`config.mk`:
```
export PLATFORM = asap7
export DESIGN_NAME = cpu_clk_gen
export DESIGN_NICKNAME = d
export VERILOG_FILES = /design/src/rtl/cpu_clk_gen.sv
export SDC_FILE = /design/constraint.sdc
export NUM_CORES = 1
export LEC_CHECK = 0
export CAP_MARGIN = 20
export CORE_UTILIZATION = 35
export CORNER = BC
export CTS_CLUSTER_DIAMETER = 40
export DETAILED_ROUTE_END_ITERATION = 12
export DONT_BUFFER_PORTS = 1
export MAX_ROUTING_LAYER = M5
export PLACE_DENSITY = 0.55
export SLEW_MARGIN = 10
export SYNTH_ARGS = -nofsm -noshare
export SYNTH_HDL_FRONTEND = slang
export SYNTH_SLANG_ARGS = --single-unit
export TNS_END_PERCENT = 1
```
`constraint.sdc`:
```
# times in ps, capacitances in fF
create_clock -name clk -period 662 [get_ports clk]
set_input_delay 198.6 -clock clk [delete_from_list [all_inputs] [get_ports clk]]
set_output_delay 198.6 -clock clk [all_outputs]
set_load 0.5 [all_outputs]
```
`src/rtl/cpu_clk_gen.sv`:
```
// cpu_clk_gen: run/halt/step CPU clock divider; CPU_CLK_STEP_EN enables single-step.
module cpu_clk_gen #(
    parameter int CNT_W       = 16,
    parameter int DEFAULT_DIV = 10
) (
    input  logic             clk,
    input  logic             rst,
    input  logic             run,
    input  logic             step,
    input  logic [CNT_W-1:0] div_in,
    input  logic             div_load,
    output logic             div_ack,
    output logic             clk_out,
    output logic             rise_tick,
    output logic             fall_tick,
    output logic             halted
);
    localparam logic [1:0] IDLE = 2'd0;
    localparam logic [1:0] RUN  = 2'd1;
`ifdef CPU_CLK_STEP_EN
    localparam logic [1:0] STEP = 2'd2;
`else
    logic step_unused;
    assign step_unused = step;
`endif
    logic [1:0]       state_q, state_d;
    logic [CNT_W-1:0] cnt_q, cnt_d;
    logic [CNT_W-1:0] hp_q, hp_d;
    logic [CNT_W-1:0] pend_val_q, pend_val_d;
    logic             pend_vld_q, pend_vld_d;
    logic             clk_out_q, clk_out_d;
    logic             rise_tick_q, rise_tick_d;
    logic             fall_tick_q, fall_tick_d;
    logic             div_ack_q, div_ack_d;
    logic             halted_q, halted_d;
    logic             active, bound, fall_b, apply;

    // Next-state: STEP counts exactly like RUN, so both only leave on a fall boundary.
    always_comb begin
        active      = state_q != IDLE;
        bound       = active && cnt_q == hp_q;
        fall_b      = bound && clk_out_q;
        apply       = pend_vld_q && (!active || fall_b);
        state_d     = state_q;
        cnt_d       = '0;
        clk_out_d   = 1'b0;
        hp_d        = apply ? pend_val_q : hp_q;
        pend_val_d  = div_load ? div_in : pend_val_q;
        pend_vld_d  = div_load || (pend_vld_q && !apply);
        div_ack_d   = apply;
        rise_tick_d = bound && !clk_out_q;
        fall_tick_d = fall_b;
        halted_d    = state_q == IDLE;
        if (!active) begin
            if (run)
                state_d = RUN;
`ifdef CPU_CLK_STEP_EN
            else if (step)
                state_d = STEP;
`endif
        end else begin
            cnt_d     = bound ? '0 : cnt_q + CNT_W'(1);
            clk_out_d = bound ? !clk_out_q : clk_out_q;
            if (fall_b)
                state_d = run ? RUN : IDLE;
        end
    end

    // State and output registers with synchronous reset.
    always_ff @(posedge clk) begin
        if (rst) begin
            state_q     <= IDLE;
            cnt_q       <= '0;
            hp_q        <= CNT_W'(DEFAULT_DIV);
            pend_val_q  <= '0;
            pend_vld_q  <= 1'b0;
            clk_out_q   <= 1'b0;
            rise_tick_q <= 1'b0;
            fall_tick_q <= 1'b0;
            div_ack_q   <= 1'b0;
            halted_q    <= 1'b1;
        end else begin
            state_q     <= state_d;
            cnt_q       <= cnt_d;
            hp_q        <= hp_d;
            pend_val_q  <= pend_val_d;
            pend_vld_q  <= pend_vld_d;
            clk_out_q   <= clk_out_d;
            rise_tick_q <= rise_tick_d;
            fall_tick_q <= fall_tick_d;
            div_ack_q   <= div_ack_d;
            halted_q    <= halted_d;
        end
    end

    assign clk_out   = clk_out_q;
    assign rise_tick = rise_tick_q;
    assign fall_tick = fall_tick_q;
    assign div_ack   = div_ack_q;
    assign halted    = halted_q;
endmodule

```
`asap7_excerpts/config.mk`:
```
# Some lines of asap7/config.mk
# The design's config.mk overrides what is set with ?=.
export DONT_USE_CELLS          = *x1p*_ASAP7* *xp*_ASAP7*
export DONT_USE_CELLS          += SDF* ICG*
export PLACE_DENSITY ?= 0.60
export MIN_ROUTING_LAYER       ?= M2
export MIN_CLK_ROUTING_LAYER   ?= M4
export MAX_ROUTING_LAYER       ?= M7
```
`asap7_excerpts/tech.lef`:
```
# Some lines of asap7/lef/asap7_tech_1x_201209.lef
LAYER M2
  TYPE ROUTING ;
  DIRECTION HORIZONTAL ;
  WIDTH 0.018 ;
  PITCH 0.045 0.036 ;
END M2
LAYER M3
  TYPE ROUTING ;
  DIRECTION VERTICAL ;
  PITCH 0.036 ;
  WIDTH 0.018 ;
END M3
LAYER M4
  TYPE ROUTING ;
  DIRECTION HORIZONTAL ;
  PITCH 0.048 ;
  WIDTH 0.024 ;
END M4
LAYER M5
  TYPE ROUTING ;
  DIRECTION VERTICAL ;
  PITCH 0.048 ;
  WIDTH 0.024 ;
END M5
LAYER M6
  TYPE ROUTING ;
  DIRECTION HORIZONTAL ;
  PITCH 0.064 ;
  WIDTH 0.032 ;
END M6
LAYER M7
  TYPE ROUTING ;
  DIRECTION VERTICAL ;
  PITCH 0.064 ;
  WIDTH 0.032 ;
  TYPE ROUTING ;
  DIRECTION VERTICAL ;
END M7
# Some lines of asap7/lef/asap7sc7p5t_28_R_1x_220121a.lef
SITE asap7sc7p5t
  CLASS CORE ;
  SIZE 0.054 BY 0.270 ;
END asap7sc7p5t
```
`asap7_excerpts/setRC.tcl`:
```
# Some lines of asap7/setRC.tcl
# Resistance in kohm and capacitance in fF, per um of wire. Final timing uses extracted values instead.
set_layer_rc -layer M2 -resistance 4.62311E-02 -capacitance 1.84542E-01
set_layer_rc -layer M3 -resistance 3.63251E-02 -capacitance 1.53955E-01
set_layer_rc -layer M4 -resistance 2.03083E-02 -capacitance 1.89434E-01
set_layer_rc -layer M5 -resistance 1.93005E-02 -capacitance 1.71593E-01
set_layer_rc -layer M6 -resistance 1.18619E-02 -capacitance 1.76146E-01
set_layer_rc -layer M7 -resistance 1.25311E-02 -capacitance 1.47030E-01
set_wire_rc -signal -resistance 3.23151E-02 -capacitance 1.73323E-01
set_wire_rc -clock -resistance 5.13971E-02 -capacitance 1.44549E-01
```
`asap7_excerpts/cells.lib`:
```
/* Excerpt of the cell library that the flow read, with its values unchanged. Cells: for some kinds
   of gate, the type with the most instances after synthesis (run 1). It also covers part of the
   worst setup path after synthesis (run 1). Delay tables are given for some arcs of that path. The
   other tables are samples, cut to their first index points. Units and nominal conditions, the same
   in each file, are given once. Everything else is left out. */
/* asap7/lib/NLDM/asap7sc7p5t_INVBUF_RVT_FF_nldm_220122.lib.gz */
library (asap7sc7p5t_INVBUF_RVT_FF_nldm_211120) {
  delay_model : table_lookup;
  capacitive_load_unit (1,ff);
  leakage_power_unit : "1pW";
  time_unit : "1ps";
  voltage_unit : "1V";
  nom_temperature : 0;
  nom_voltage : 0.77;
  operating_conditions (PVT_0P77V_0C) {
    process : 1;
    temperature : 0;
    voltage : 0.77;
  }
  lu_table_template (delay_template_7x7_x1) {
    variable_1 : input_net_transition;
    variable_2 : total_output_net_capacitance;
  }
  cell (BUFx2_ASAP7_75t_R) {
    area : 0.0729;
    pin (Y) {
      direction : output;
      function : "A";
      timing () {
        related_pin : "A";
        timing_sense : positive_unate;
        timing_type : combinational;
        cell_fall (delay_template_7x7_x1) {
          index_1 ("5, 10, 20, 40, 80, 160, 320");
          index_2 ("1.44, 2.88, 5.76, 11.52, 23.04, 46.08, 92.16");
          values ( \
            "13.3951, 15.6055, 19.421, 26.363, 39.8217, 66.6058, 120.096", \
            "15.033, 17.2451, 21.0313, 27.9712, 41.4448, 68.2199, 121.71", \
            "18.1586, 20.3794, 24.1683, 31.066, 44.5322, 71.325, 124.821", \
            "22.9131, 25.2633, 29.1814, 36.1697, 49.6531, 76.4239, 129.922", \
            "29.5341, 32.0679, 36.0939, 43.2757, 56.7233, 83.4518, 136.725", \
            "38.7051, 41.5085, 45.8997, 53.2235, 66.7106, 93.3994, 146.873", \
            "51.8613, 55.0698, 59.9474, 67.7138, 81.4166, 108.192, 161.789" \
          );
        }
      }
    }
    pin (A) {
      direction : input;
      capacitance : 0.577042;
    }
  }
}
/* asap7/lib/NLDM/asap7sc7p5t_OA_RVT_FF_nldm_211120.lib.gz */
library (asap7sc7p5t_OA_RVT_FF_nldm_211120) {
  power_lut_template (power_template_7x7_x1) {
    variable_1 : input_transition_time;
    variable_2 : total_output_net_capacitance;
  }
  cell (OA211x2_ASAP7_75t_R) {
    area : 0.11664;
    leakage_power () {
      value : 109.87;
    }
    pin (Y) {
      direction : output;
      function : "(A1 * B * C) + (A2 * B * C)";
      internal_power () {
        related_pin : "C";
        when : "(!A1 * A2 * B)";
        rise_power (power_template_7x7_x1) {
          index_1 ("5, 10");
          index_2 ("1.44, 2.88");
          values ( \
            "0.241871, 0.248194", \
            "0.239628, 0.245737" \
          );
        }
      }
    }
    pin (A1) {
      direction : input;
      capacitance : 0.541166;
    }
    pin (A2) {
      direction : input;
      capacitance : 0.570419;
    }
    pin (B) {
      direction : input;
      capacitance : 0.437017;
    }
    pin (C) {
      direction : input;
      capacitance : 0.447261;
    }
  }
}
/* asap7/lib/NLDM/asap7sc7p5t_SIMPLE_RVT_FF_nldm_211120.lib.gz */
library (asap7sc7p5t_SIMPLE_RVT_FF_nldm_250407) {
  lu_table_template (delay_template_7x7) {
    variable_1 : input_net_transition;
    variable_2 : total_output_net_capacitance;
  }
  cell (NAND2x1_ASAP7_75t_R) {
    area : 0.08748;
    cell_leakage_power : 73.0228;
    leakage_power () {
      value : 73.0228;
    }
    pin (Y) {
      direction : output;
      function : "(!A) + (!B)";
    }
    pin (A) {
      direction : input;
      capacitance : 1.07898;
    }
    pin (B) {
      direction : input;
      capacitance : 1.08055;
    }
  }
  cell (NOR2x1_ASAP7_75t_R) {
    area : 0.08748;
    cell_leakage_power : 45.8729;
    leakage_power () {
      value : 45.8729;
    }
    pin (Y) {
      direction : output;
      function : "(!A * !B)";
      timing () {
        related_pin : "B";
        timing_sense : negative_unate;
        timing_type : combinational;
        cell_rise (delay_template_7x7) {
          index_1 ("5, 10, 20, 40, 80, 160, 320");
          index_2 ("0.72, 1.44, 2.88, 5.76, 11.52, 23.04, 46.08");
          values ( \
            "5.97304, 7.93538, 11.7201, 19.1487, 33.8854, 63.3077, 122.093", \
            "7.35075, 9.4301, 13.2457, 20.7021, 35.4657, 64.9064, 123.721", \
            "9.11875, 11.9025, 16.3684, 23.8618, 38.6546, 68.128, 126.977", \
            "11.4874, 15.1058, 20.9371, 30.0901, 45.1159, 74.5354, 133.43", \
            "14.5919, 19.3293, 27.0275, 39.0425, 57.5385, 87.6138, 146.398", \
            "18.7822, 24.9336, 34.8863, 50.7146, 75.1764, 112.421, 172.605", \
            "24.3169, 32.3296, 45.2711, 65.9873, 98.0907, 147.468, 222.148" \
          );
        }
      }
    }
    pin (A) {
      direction : input;
      capacitance : 1.08944;
    }
    pin (B) {
      direction : input;
      capacitance : 1.10419;
    }
  }
}
/* asap7/lib/NLDM/asap7sc7p5t_SEQ_RVT_FF_nldm_220123.lib */
library (asap7sc7p5t_SEQ_RVT_FF_nldm_220123) {
  power_lut_template (passive_power_template_7x1) {
    variable_1 : input_transition_time;
  }
  cell (DFFHQNx1_ASAP7_75t_R) {
    area : 0.2916;
    leakage_power () {
      value : 150.698;
    }
    pin (QN) {
      direction : output;
      function : "IQN";
    }
    pin (CLK) {
      direction : input;
      capacitance : 0.52201;
      internal_power () {
        when : "(!D * !QN)";
        fall_power (passive_power_template_7x1) {
          index_1 ("5, 10, 20");
          values ( \
            "0.729938, 0.724046, 0.718802" \
          );
        }
      }
    }
    pin (D) {
      direction : input;
      capacitance : 0.62135;
    }
    ff (IQN,IQNN) {
      clocked_on : "CLK";
      next_state : "!D";
    }
  }
}
```
Word-level counts from Yosys, hierarchy flattened

Cells that the tools add are included.

Bits in registers: 56
Latch bits: 0
Bits in writable memories: 0
ROM bits: 0
Input bits: 21
Logic and storage cells: 34
Memories: 0

Add/sub/neg operators: 1
$mul: 0
Div/mod/pow operators: 0
Magnitude comparators: 0
Equal/unequal tests: 2
Shifts and indexed selects: 0
Multiplexer cells: 4
Bitwise gates (word level): 1
Reductions and logical operators: 16

Operator list:

| kind                                           | number |
|---|---|
| adder 16 x 1 -> 16 bit (second input constant) | 1 |
| equality test 16 bit                           | 1 |
| 2-to-1 mux 2 bit                               | 3 |
| logical AND 1 bit                              | 5 |
| nonzero test 2 bit                             | 2 |
| zero test 1 bit                                | 3 |
| OR reduction 3 bit                             | 1 |
| zero test 2 bit                                | 1 |
| logical OR 1 bit                               | 2 |
| inequality test 2 bit (second input constant)  | 1 |
| AND reduction 2 bit                            | 1 |
| OR reduction 2 bit                             | 1 |
| 2-to-1 mux 1 bit                               | 1 |
| NOT 1 bit                                      | 1 |

Longest topological paths before layout

Gate-level depths: netlist (run 1).

Word-level depth: 8
Gate-level depth with buffers: 8
Depth with buffers taken out: 6

Worst setup path before layout (run 1)

Ideal clock, no wire load.

Kind: input-to-reg
Start: input rst
End: register hp_q[0]
Setup time: 15.0 ps
Arrival: 299.5 ps
Required time: 647.0 ps
Setup slack: 347.5 ps
Stages: 5
Buffers on the path: 3
Path through: BUFx2 -> BUFx2 -> BUFx2 -> NOR2x1 -> AO21x2

RTL lines:

| item                 | line | source |
|---|---|---|
| start, declared      | 7    | `input logic rst,` |
| end signal, assigned | 74   | `hp_q <= CNT_W'(DEFAULT_DIV);` |
| end signal, assigned | 85   | `hp_q <= hp_d;` |
| end, declared        | 28   | `logic [CNT_W-1:0] hp_q, hp_d;` |

Final worst setup path (run 1)

Start: register clk_out_q (netlist: clk_out)
End: output clk_out

RTL lines:

| item                   | line | source |
|---|---|---|
| start, declared        | 31   | `logic clk_out_q, clk_out_d;` |
| start signal, assigned | 88   | `clk_out_q <= clk_out_d;` |
| end, declared          | 13   | `output logic clk_out,` |

No word-level cell between the ends.

The excerpt's cells in the synthesized netlist (run 1)

Instances and area:

| cell             | number | area of all instances (µm²) |
|---|---|---|
| DFFHQNx1         | 55     | 16.038 |
| OA211x2          | 32     | 3.732 |
| NOR2x1           | 32     | 2.799 |
| NAND2x1          | 26     | 2.274 |
| BUFx2            | 13     | 0.948 |
| other types (22) | 102    | 10.352 |
| total            | 260    | 36.144 |

Worst setup path after synthesis (run 1), arc by arc

Ideal clock, no wire load.

Kind: input-to-reg
Input arrival: 198.6 ps

Arc by arc:

| cell   | arc   | edge in and out | input transition (ps) | fanout | output load (fF) | cell delay (ps) |
|---|---|---|---|---|---|---|
| BUFx2  | A->Y  | fall->fall      | 0.0                   | 5      | 4.04             | 15.5 |
| BUFx2  | A->Y  | fall->fall      | 13.2                  | 10     | 9.99             | 27.1 |
| BUFx2  | A->Y  | fall->fall      | 27.5                  | 10     | 11.01            | 32.4 |
| NOR2x1 | B->Y  | fall->rise      | 30.2                  | 1      | 0.64             | 10.0 |
| AO21x2 | A2->Y | rise->rise      | 12.9                  | 1      | 0.62             | 15.9 |

Arrival: 299.5 ps
Required time: 647.0 ps
Setup slack: 347.5 ps

==> metrics, run 1 <==
status=completed; clock sink count=55; GPL Wtd Cong=0.5487; Ys Warns=1; root buffer cell=BUFx2; Clock Skew=a little under 6 ps; hold buffer count at cts=0; pre-CTS setup slack=326.4 ps; layout cell share with drive strength beyond 1=0.2937; CTS Buffer Depth=2; Die Area=147.9 um^2; sequential area share after synthesis=0.4437; FF+latch count, synth=55; post-cts repair resize count=0; CP Buf/Inv Count=1; Rows=37; hold crit path type=register to register; crit end category=output pin; first-pass GRT wire length=922 um; fin crit share=0.4516; Peak VDD IR=between 1.5 and 2 mV; NumNets Final=272; # port buffers=0; Die H=12.16 um; area of the core=100.9 um^2; Vias=2,037; residual DRC count=0; CP max stage delay=40 ps; RSZ-0062 raised after global routing=false; fill cell count=469; cell count after placement=318; final WL=544 um; clock latency on the worst-skew pair=between 40 and 50 ps; worst setup margin=around 360 ps; GRT Residual Overflow=0; CP Data Required Time=463 ps; hold path cells=2; Reg area=16.04 um^2; Final Max Slew Viols=0; DR iter-0 viols=73; cell count after synthesis=260; Antenna Violating Nets Remaining=0; most frequent cells in the layout=55 x DFFHQNx1, 32 x NOR2x1, 32 x OA211x2; CP max FO=4; cells along the critical path=INVx1; io pins=26; total length of routed M3 wires=240 um; Finish-stage setup viols=0; # H-tree levels=2; Crit-path slowest cell=DFFHQNx1; CTS Buf Count=5; synthesized cell area=around 36 um^2; fmax=3345 MHz; wl on M2=roughly 260 um; Fin. Hold Viols=0; post-synth top area share=0.4437; leak pwr=0.02319 uW; minimum clock period after layout=~300 ps; CTS tree=done; clk slew on worst S/H paths=just under 40 ps; post-synth cell types=27; pin count of the biggest net entering global routing=33; Max-Cap Viols=0; via/cell ratio=roughly 6.2; measured slew at the worst slew-check pin=184.7 ps; number of global-route vias before repair=1,960; router iterations before antenna repair=3; critical path arrival=~100 ps; Ant. Diodes=0; initial core utilization=0.3583; wire per inst=1.669 um; synth top area cells=DFFHQNx1 44%, OA211x2 10%, NOR2x1 7.7%, NAND2x1 6.3%, XNOR2x2 4.0%; critical path class=register to output pin; pwr/cell area=6158 nW/um^2; syn nets=~280; GRT Overall Usage=0.06090; critical path depth in cells=1; CP top delay family=flip-flops; postcts setup bufs=0; Detail Route M4 WL=39 um; crit path launch type=register; mean area per synthesized cell=0.1390 um^2; HPWL Detailed=394.9 um; Die X=12.16 um; commonest non-fill, non-tap cell in the layout=DFFHQNx1; Setup TNS=0 ps; post-route insts no fill=around 330; Area Overhead vs Synth=5.082%; Slew HR=0.4227; worst r2r path cells=5; top cell type by total area after synthesis=DFFHQNx1; area occupied by multi-input gates=18.12 um^2
## cells by family after synthesis
logic type,count (synthesis),synth area share
compound gates,57,0.1791
xor+xnor,15,0.06817
buf+inv,31,0.05486
flops,55,0.4437
simple gates,102,0.2541
## per-layer routing
metal / GRT usage / up-vias / part of all wire
M4: 0.02284 / 10 / 0.072
M7: - / - / 0
M1: - / 859 / -
M3: 0.08625 / 64 / 0.44
M6: - / 0 / 0
M5: 0.01056 / 0 / 0.015
M2: 0.1098 / 1104 / 0.47
## layout make-up
type	count	share of cell area
flip-flops and latches	55	0.4223
inverters	15	0.01727
well taps	74	0.05681
clock buffers	6	0.02111
multi-input cells	174	0.4772
clock inverters	2	0.005374
## final timing paths
check              from         to  slack (ps)
min           cnt_q[14]  cnt_q[14]          51
max reg2reg  state_q[0]   hp_q[15]         380
min reg2reg   cnt_q[14]  cnt_q[14]          51
max             clk_out    clk_out         363
## synthesized netlist by cell type
master	count
DFFHQNx1	55
NOR2x1	32
OA211x2	32
NAND2x1	26
AND3x1	15
INVx1	15
BUFx2	13
XNOR2x2	9
AND2x2	8
AO21x1	8
AO21x2	7
OR3x1	6
AND4x1	5
OR2x2	5
XNOR2x1	4
AOI21x1	3
OAI21x1	3
BUFx6f	2
OA222x2	2
OR4x1	2
XOR2x2	2
AND2x4	1
AO22x1	1
AOI22x1	1
BUFx3	1
NAND3x1	1
OR5x1	1
## per-stage QoR
stage | util | hold WS [ps] | total power (uW) | area [um^2]
2_1_floorplan | - | 46.92 | 161.5 | 36.14
3_3_place_gp | 0.3665 | 49.33 | 160.2 | 36.97
3_5_place_dp | 0.3665 | 49.49 | 160.4 | 36.97
4_1_cts | 0.3765 | 51.17 | 235.5 | 37.98
5_1_grt | 0.3765 | 52.00 | 239.7 | 37.98
6_report | 0.3765 | 50.72 | 233.9 | 37.98
## sequential cells by signal, indices dropped and copies added (netlist names)
name	flops
halted	1
state_q	1
rise_tick	1
cnt_q	16
pend_val_q	16
div_ack	1
clk_out	1
fall_tick	1
pend_vld_q	1
hp_q	16
## tightest hold or removal path, cell delays in order (launching register included)
cell	delay, ps
DFFHQNx1	46
NAND2x1	7
AND3x1	12
## power by group
group	total (uW)	internal, uW	switching [uW]	leakage, uW
Combinational	19.7	10.8	8.85	0.0135
Clock	78.3	33.7	44.6	0.000837
Sequential	136	131	5.34	0.00887
No activity file was read; power rests on OpenSTA's default activity.
==> run 2: changes to the inputs <==
--- a/config.mk
+++ b/config.mk
@@ -12,7 +12,7 @@
 export DETAILED_ROUTE_END_ITERATION = 12
 export DONT_BUFFER_PORTS = 1
 export MAX_ROUTING_LAYER = M5
-export PLACE_DENSITY = 0.55
+export PLACE_DENSITY = 0.57
 export SLEW_MARGIN = 10
 export SYNTH_ARGS = -nofsm -noshare
 export SYNTH_HDL_FRONTEND = slang
==> constraint.sdc (replaced) <==
# times in ps, capacitances in fF
create_clock -name clk -period 265 [get_ports clk]
set_input_delay 79.5 -clock clk [delete_from_list [all_inputs] [get_ports clk]]
set_output_delay 79.5 -clock clk [all_outputs]
set_load 0.5 [all_outputs]
==> metrics, run 2 (same netlist as run 1, synthesis figures left out) <==
status=completed; fill cell count=502 (+7.0%); CTS Buf Count=5 (unchanged); total length of routed M3 wires=248 um (+3.3%); residual DRC count=0 (unchanged); clk slew on worst S/H paths=39 ps (about the same); measured slew at the worst slew-check pin=95.15 ps (-89.57 ps); clock latency on the worst-skew pair=45 ps (about the same); GPL Wtd Cong=0.5518 (+0.56%); crit end category=register; number of global-route vias before repair=1,994 (+1.7%); router iterations before antenna repair=4 (+1); Antenna Violating Nets Remaining=0 (unchanged); RSZ-0062 raised after global routing=false; layout cell share with drive strength beyond 1=0.3127 (+0.01909); GRT Residual Overflow=0 (unchanged); first-pass GRT wire length=892 um (-3.3%); CTS Buffer Depth=2 (unchanged); fmax=4030 MHz; CP max FO=17 (+13); minimum clock period after layout=248.2 ps; Crit-path slowest cell=DFFHQNx1; most frequent cells in the layout=55 x DFFHQNx1, 32 x NOR2x1, 32 x OA211x2; post-cts repair resize count=0 (unchanged); hold buffer count at cts=0 (unchanged); crit path launch type=register; cells along the critical path=XNOR2x1, AND4x1, AND4x1, AND4x1, OAI21x1, AO21x2; GRT Overall Usage=0.05920 (-0.001697); critical path class=register to register; CP max stage delay=54 ps (+14 ps); # port buffers=0 (unchanged); Ant. Diodes=0 (unchanged); via/cell ratio=6.204 (-0.71%); pwr/cell area=16,570 nW/um^2 (+170%); CP Data Required Time=309 ps (-154 ps); pin count of the biggest net entering global routing=33 (unchanged); Clock Skew=4.780 ps (-1.147 ps); Final Max Slew Viols=0 (unchanged); area of the core=100.9 um^2 (unchanged); postcts setup bufs=0 (unchanged); Die Area=147.9 um^2 (unchanged); biggest regs=cnt_q (16), hp_q (16), pend_val_q (16); critical path arrival=292 ps (+192 ps); Peak VDD IR=5.740 mV (+240%); initial core utilization=0.3583 (unchanged); # H-tree levels=2 (unchanged); CTS tree=done; Area Overhead vs Synth=8.390%; hold crit path type=primary input to register; HPWL Detailed=400.5 um (+1.4%); root buffer cell=BUFx2; Setup TNS=0 ps (unchanged); io pins=26 (unchanged); leak pwr=0.02460 uW (+6.1%); Max-Cap Viols=0 (unchanged); most frequent cell on the critical path=AND4x1; Vias=2,066 (+1.4%); Finish-stage setup viols=0 (unchanged); worst setup margin=16.84 ps (-346.2 ps); clock sink count=55 (unchanged); Fin. Hold Viols=0 (unchanged); Slew HR=0.7026 (+0.2799); Die X=12.16 um (unchanged); fin crit share=0.9364; DR iter-0 viols=76 (+4.1%); Die H=12.16 um (unchanged); wire per inst=1.613 um (-3.4%); Detail Route M4 WL=37 um (-5.1%); wl on M2=241 um (-5.5%); final WL=537 um (-1.3%); commonest non-fill, non-tap cell in the layout=DFFHQNx1; NumNets Final=279 (+2.6%); Rows=37 (unchanged); pre-CTS setup slack=16.51 ps (-309.9 ps)
## run 2: changes by cell type in the layout (fill, tap and decap cells not counted), sizes merged
cell	change
INV	-2
BUF	+9
## run 2: stage by stage
| stage | total power [uW] | hold WS [ps] | utilization | cells | cell area (um^2) |
|---|---|---|---|---|---|
| finish | 649.2 | 32.73 | 0.3884 | 333 | 39.18 |
| global route | 662.2 | 30.54 | 0.3884 | 333 | 39.18 |
| CTS | 651.6 | 32.62 | 0.3884 | 333 | 39.18 |
| detailed placement | 402.1 | 49.88 | 0.3738 | 325 | 37.70 |
| global placement | 401.5 | 49.54 | 0.3738 | 325 | 37.70 |
| floorplan | 403.3 | 46.92 | - | 260 | 36.14 |
## run 2: per-layer routing
| layer | vias up | GRT usage | part of all wire |
|---|---|---|---|
| M7 | - | - | 0 |
| M5 | 0 | 0.01112 | 0.017 |
| M3 | 84 | 0.08728 | 0.46 |
| M2 | 1097 | 0.1036 | 0.45 |
| M6 | 0 | - | 0 |
| M4 | 13 | 0.02042 | 0.069 |
| M1 | 872 | - | - |
## run 2: cell type report
type	count	area (um^2)	share of cell area
Multi-Input combinational cell	174	18.12	0.4626
Sequential cell	55	16.04	0.4094
Tap cell	74	2.158	0.05508
Clock buffer	8	1.473	0.03759
Timing Repair Buffer	7	0.7290	0.01861
Inverter	15	0.6561	0.01675
## run 2: worst paths after layout
path	startpoint	endpoint	slack [ps]	depth (start not counted)
worst max-delay path	cnt_q[3]	hp_q[15]	17	6
worst min-delay path	run	state_q[0]	33	1
worst max register to register	cnt_q[3]	hp_q[15]	17	6
worst min register to register	cnt_q[14]	cnt_q[14]	51	2
## run 2: critical path: cells and delay by family, from the launching register on
kind	cells	cell delay (ps)
and+or+nand+nor	3	92
AOI/OAI and AO/OA	2	75
DFF	1	54
xor gates and xnor gates	1	22
## run 2: report_power, final
group / internal [uW] / total, uW / switching, uW
registers: 326 / 336 / 9.86
clock network: 153 / 259 / 106
logic: 28.3 / 54.2 / 25.9
==> run 3: changes to the inputs <==
--- a/config.mk
+++ b/config.mk
@@ -12,7 +12,7 @@
 export DETAILED_ROUTE_END_ITERATION = 12
 export DONT_BUFFER_PORTS = 1
 export MAX_ROUTING_LAYER = M5
-export PLACE_DENSITY = 0.57
+export PLACE_DENSITY = 0.55
 export SLEW_MARGIN = 10
 export SYNTH_ARGS = -nofsm -noshare
 export SYNTH_HDL_FRONTEND = slang
==> constraint.sdc (replaced) <==
# times in ps, capacitances in fF
create_clock -name clk -period 300 [get_ports clk]
set_input_delay 90 -clock clk [delete_from_list [all_inputs] [get_ports clk]]
set_output_delay 90 -clock clk [all_outputs]
set_load 0.5 [all_outputs]
==> metrics, run 3 (same netlist as run 1, synthesis figures left out) <==
status=completed; HPWL Detailed=397.3 um (-0.80%); wire per inst=1.632 um (+1.2%); Detail Route M4 WL=38 um (+2.7%); Peak VDD IR=3.538 mV (-38%); pre-CTS setup slack=55.87 ps (+39.36 ps); Post-DP Area=37.24 um^2 (-1.2%); clock latency on the worst-skew pair=47 ps (+2 ps); most frequent cells in the layout=55 x DFFHQNx1, 32 x NOR2x1, 32 x OA211x2; via/cell ratio=6.116 (-1.4%); CP max FO=6 (-11); CP startpoint=cnt_q[0]; commonest non-fill, non-tap cell in the layout=DFFHQNx1; cells along the critical path=OR5x1, OR4x1, OR3x1, OR3x1, XOR2x2, AND2x4; CP max stage delay=58 ps (+4 ps); crit end category=register; Antenna Violating Nets Remaining=0 (unchanged); fill cell count=478 (-4.8%); # H-tree levels=2 (unchanged); GPL Wtd Cong=0.5303 (-3.9%); post-route insts no fill=329 (-1.2%); pwr/cell area=14,430 nW/um^2 (-13%); Final Max Slew Viols=0 (unchanged); number of global-route vias before repair=1,967 (-1.4%); post-cts repair resize count=0 (unchanged); Slew HR=0.7103 (+0.007636); minimum clock period after layout=246.8 ps (-1.350 ps); postcts setup bufs=0 (unchanged); CP Data Required Time=336 ps (+27 ps); Rows=37 (unchanged); NumNets Final=275 (-1.4%); Die Area=147.9 um^2 (unchanged); wl on M2=240 um (-0.41%); root buffer cell=BUFx2; Setup TNS=0 ps (unchanged); Crit-path slowest cell=DFFHQNx1; RSZ-0062 raised after global routing=false; io pins=26 (unchanged); CP top delay family=simple AND/OR/NAND/NOR gates; critical path arrival=283 ps (-9 ps); router iterations before antenna repair=2 (-2); clk slew on worst S/H paths=42 ps (+4 ps); final WL=537 um (unchanged); GRT Overall Usage=0.06029 (+0.001082); hold crit path type=primary input to register; Finish-stage setup viols=0 (unchanged); total length of routed M3 wires=247 um (-0.40%); final instance area=38.59 um^2 (-1.5%); initial core utilization=0.3583 (unchanged); worst r2r src=cnt_q[0]; biggest regs=cnt_q (16), hp_q (16), pend_val_q (16); Max-Cap Viols=0 (unchanged); residual DRC count=0 (unchanged); Die X=12.16 um (unchanged); leak pwr=0.02382 uW (-3.2%); layout cell share with drive strength beyond 1=0.3020 (-0.01078); area of the core=100.9 um^2 (unchanged); top routing layer in use=M5; CTS Buf Count=5 (unchanged); Die H=12.16 um (unchanged); most frequent cell on the critical path=OR3x1; CTS Buffer Depth=2 (unchanged); DR iter-0 viols=56 (-26%); # port buffers=0 (unchanged); first-pass GRT wire length=898 um (+0.67%); Clock Skew=6.789 ps (+2.009 ps); Hold Startpoint=run; R2R Setup Slk=53 ps (+36 ps); CP Buf/Inv Count=0 (unchanged); worst setup margin=53.19 ps (+36.35 ps); clock sink count=55 (unchanged); critical path class=register to register; CTS tree=done; crit path launch type=register; Fin. Hold Viols=0 (unchanged); Area Overhead vs Synth=6.777%; measured slew at the worst slew-check pin=92.71 ps (-2.444 ps); fmax=4052 MHz (+0.55%); Ant. Diodes=0 (unchanged); hold buffer count at cts=0 (unchanged); Vias=2,012 (-2.6%); GRT Residual Overflow=0 (unchanged); pin count of the biggest net entering global routing=33 (unchanged); fin crit share=0.8227 (-0.1138); cell count after placement=321 (-1.2%)
-- run 3: changes by cell type in the layout (fill, tap and decap cells not counted) --
cell	previous run	this run
BUFx12	1	0
BUFx3	5	3
BUFx6f	2	0
INVx6	0	1
-- run 3: per-layer routing --
layer,track usage,up-vias
M7,-,-
M1,-,865
M5,0.01195,0
M6,-,0
M3,0.08728,66
M2,0.1079,1069
M4,0.01962,12
-- run 3: power by group --
group | internal, uW | switching (uW)
Sequential | 288 | 9.45
Combinational | 23.9 | 21.8
Clock | 116 | 97.6
Total | 428 | 129
-- run 3: stage by stage --
step                hold slack [ps]  total power, uW    util
floorplan                     46.92            356.2       -
global placement              49.39            353.6  0.3691
detailed placement            49.16            353.8  0.3691
CTS                           41.53            559.7  0.3826
global route                  36.06            570.6  0.3826
finish                        40.18            556.8  0.3826
-- run 3: path summary, 6_finish.rpt --
path	endpoint	cells after the start
worst max register to register	cnt_q[15]	6
worst min-delay path	state_q[0]	1
worst min register to register	cnt_q[14]	2
worst max-delay path	cnt_q[15]	6
-- run 3: final cells by class --
class | instances | area, um^2 | share of cell area
clock buffers | 7 | 1.239 | 0.03211
inverters | 15 | 0.6561 | 0.01700
multi-input cells | 174 | 18.12 | 0.4696
well taps | 74 | 2.158 | 0.05591
flip-flops and latches | 55 | 16.04 | 0.4156
clock inverters | 1 | 0.1166 | 0.003022
repair buffers | 3 | 0.2624 | 0.006800
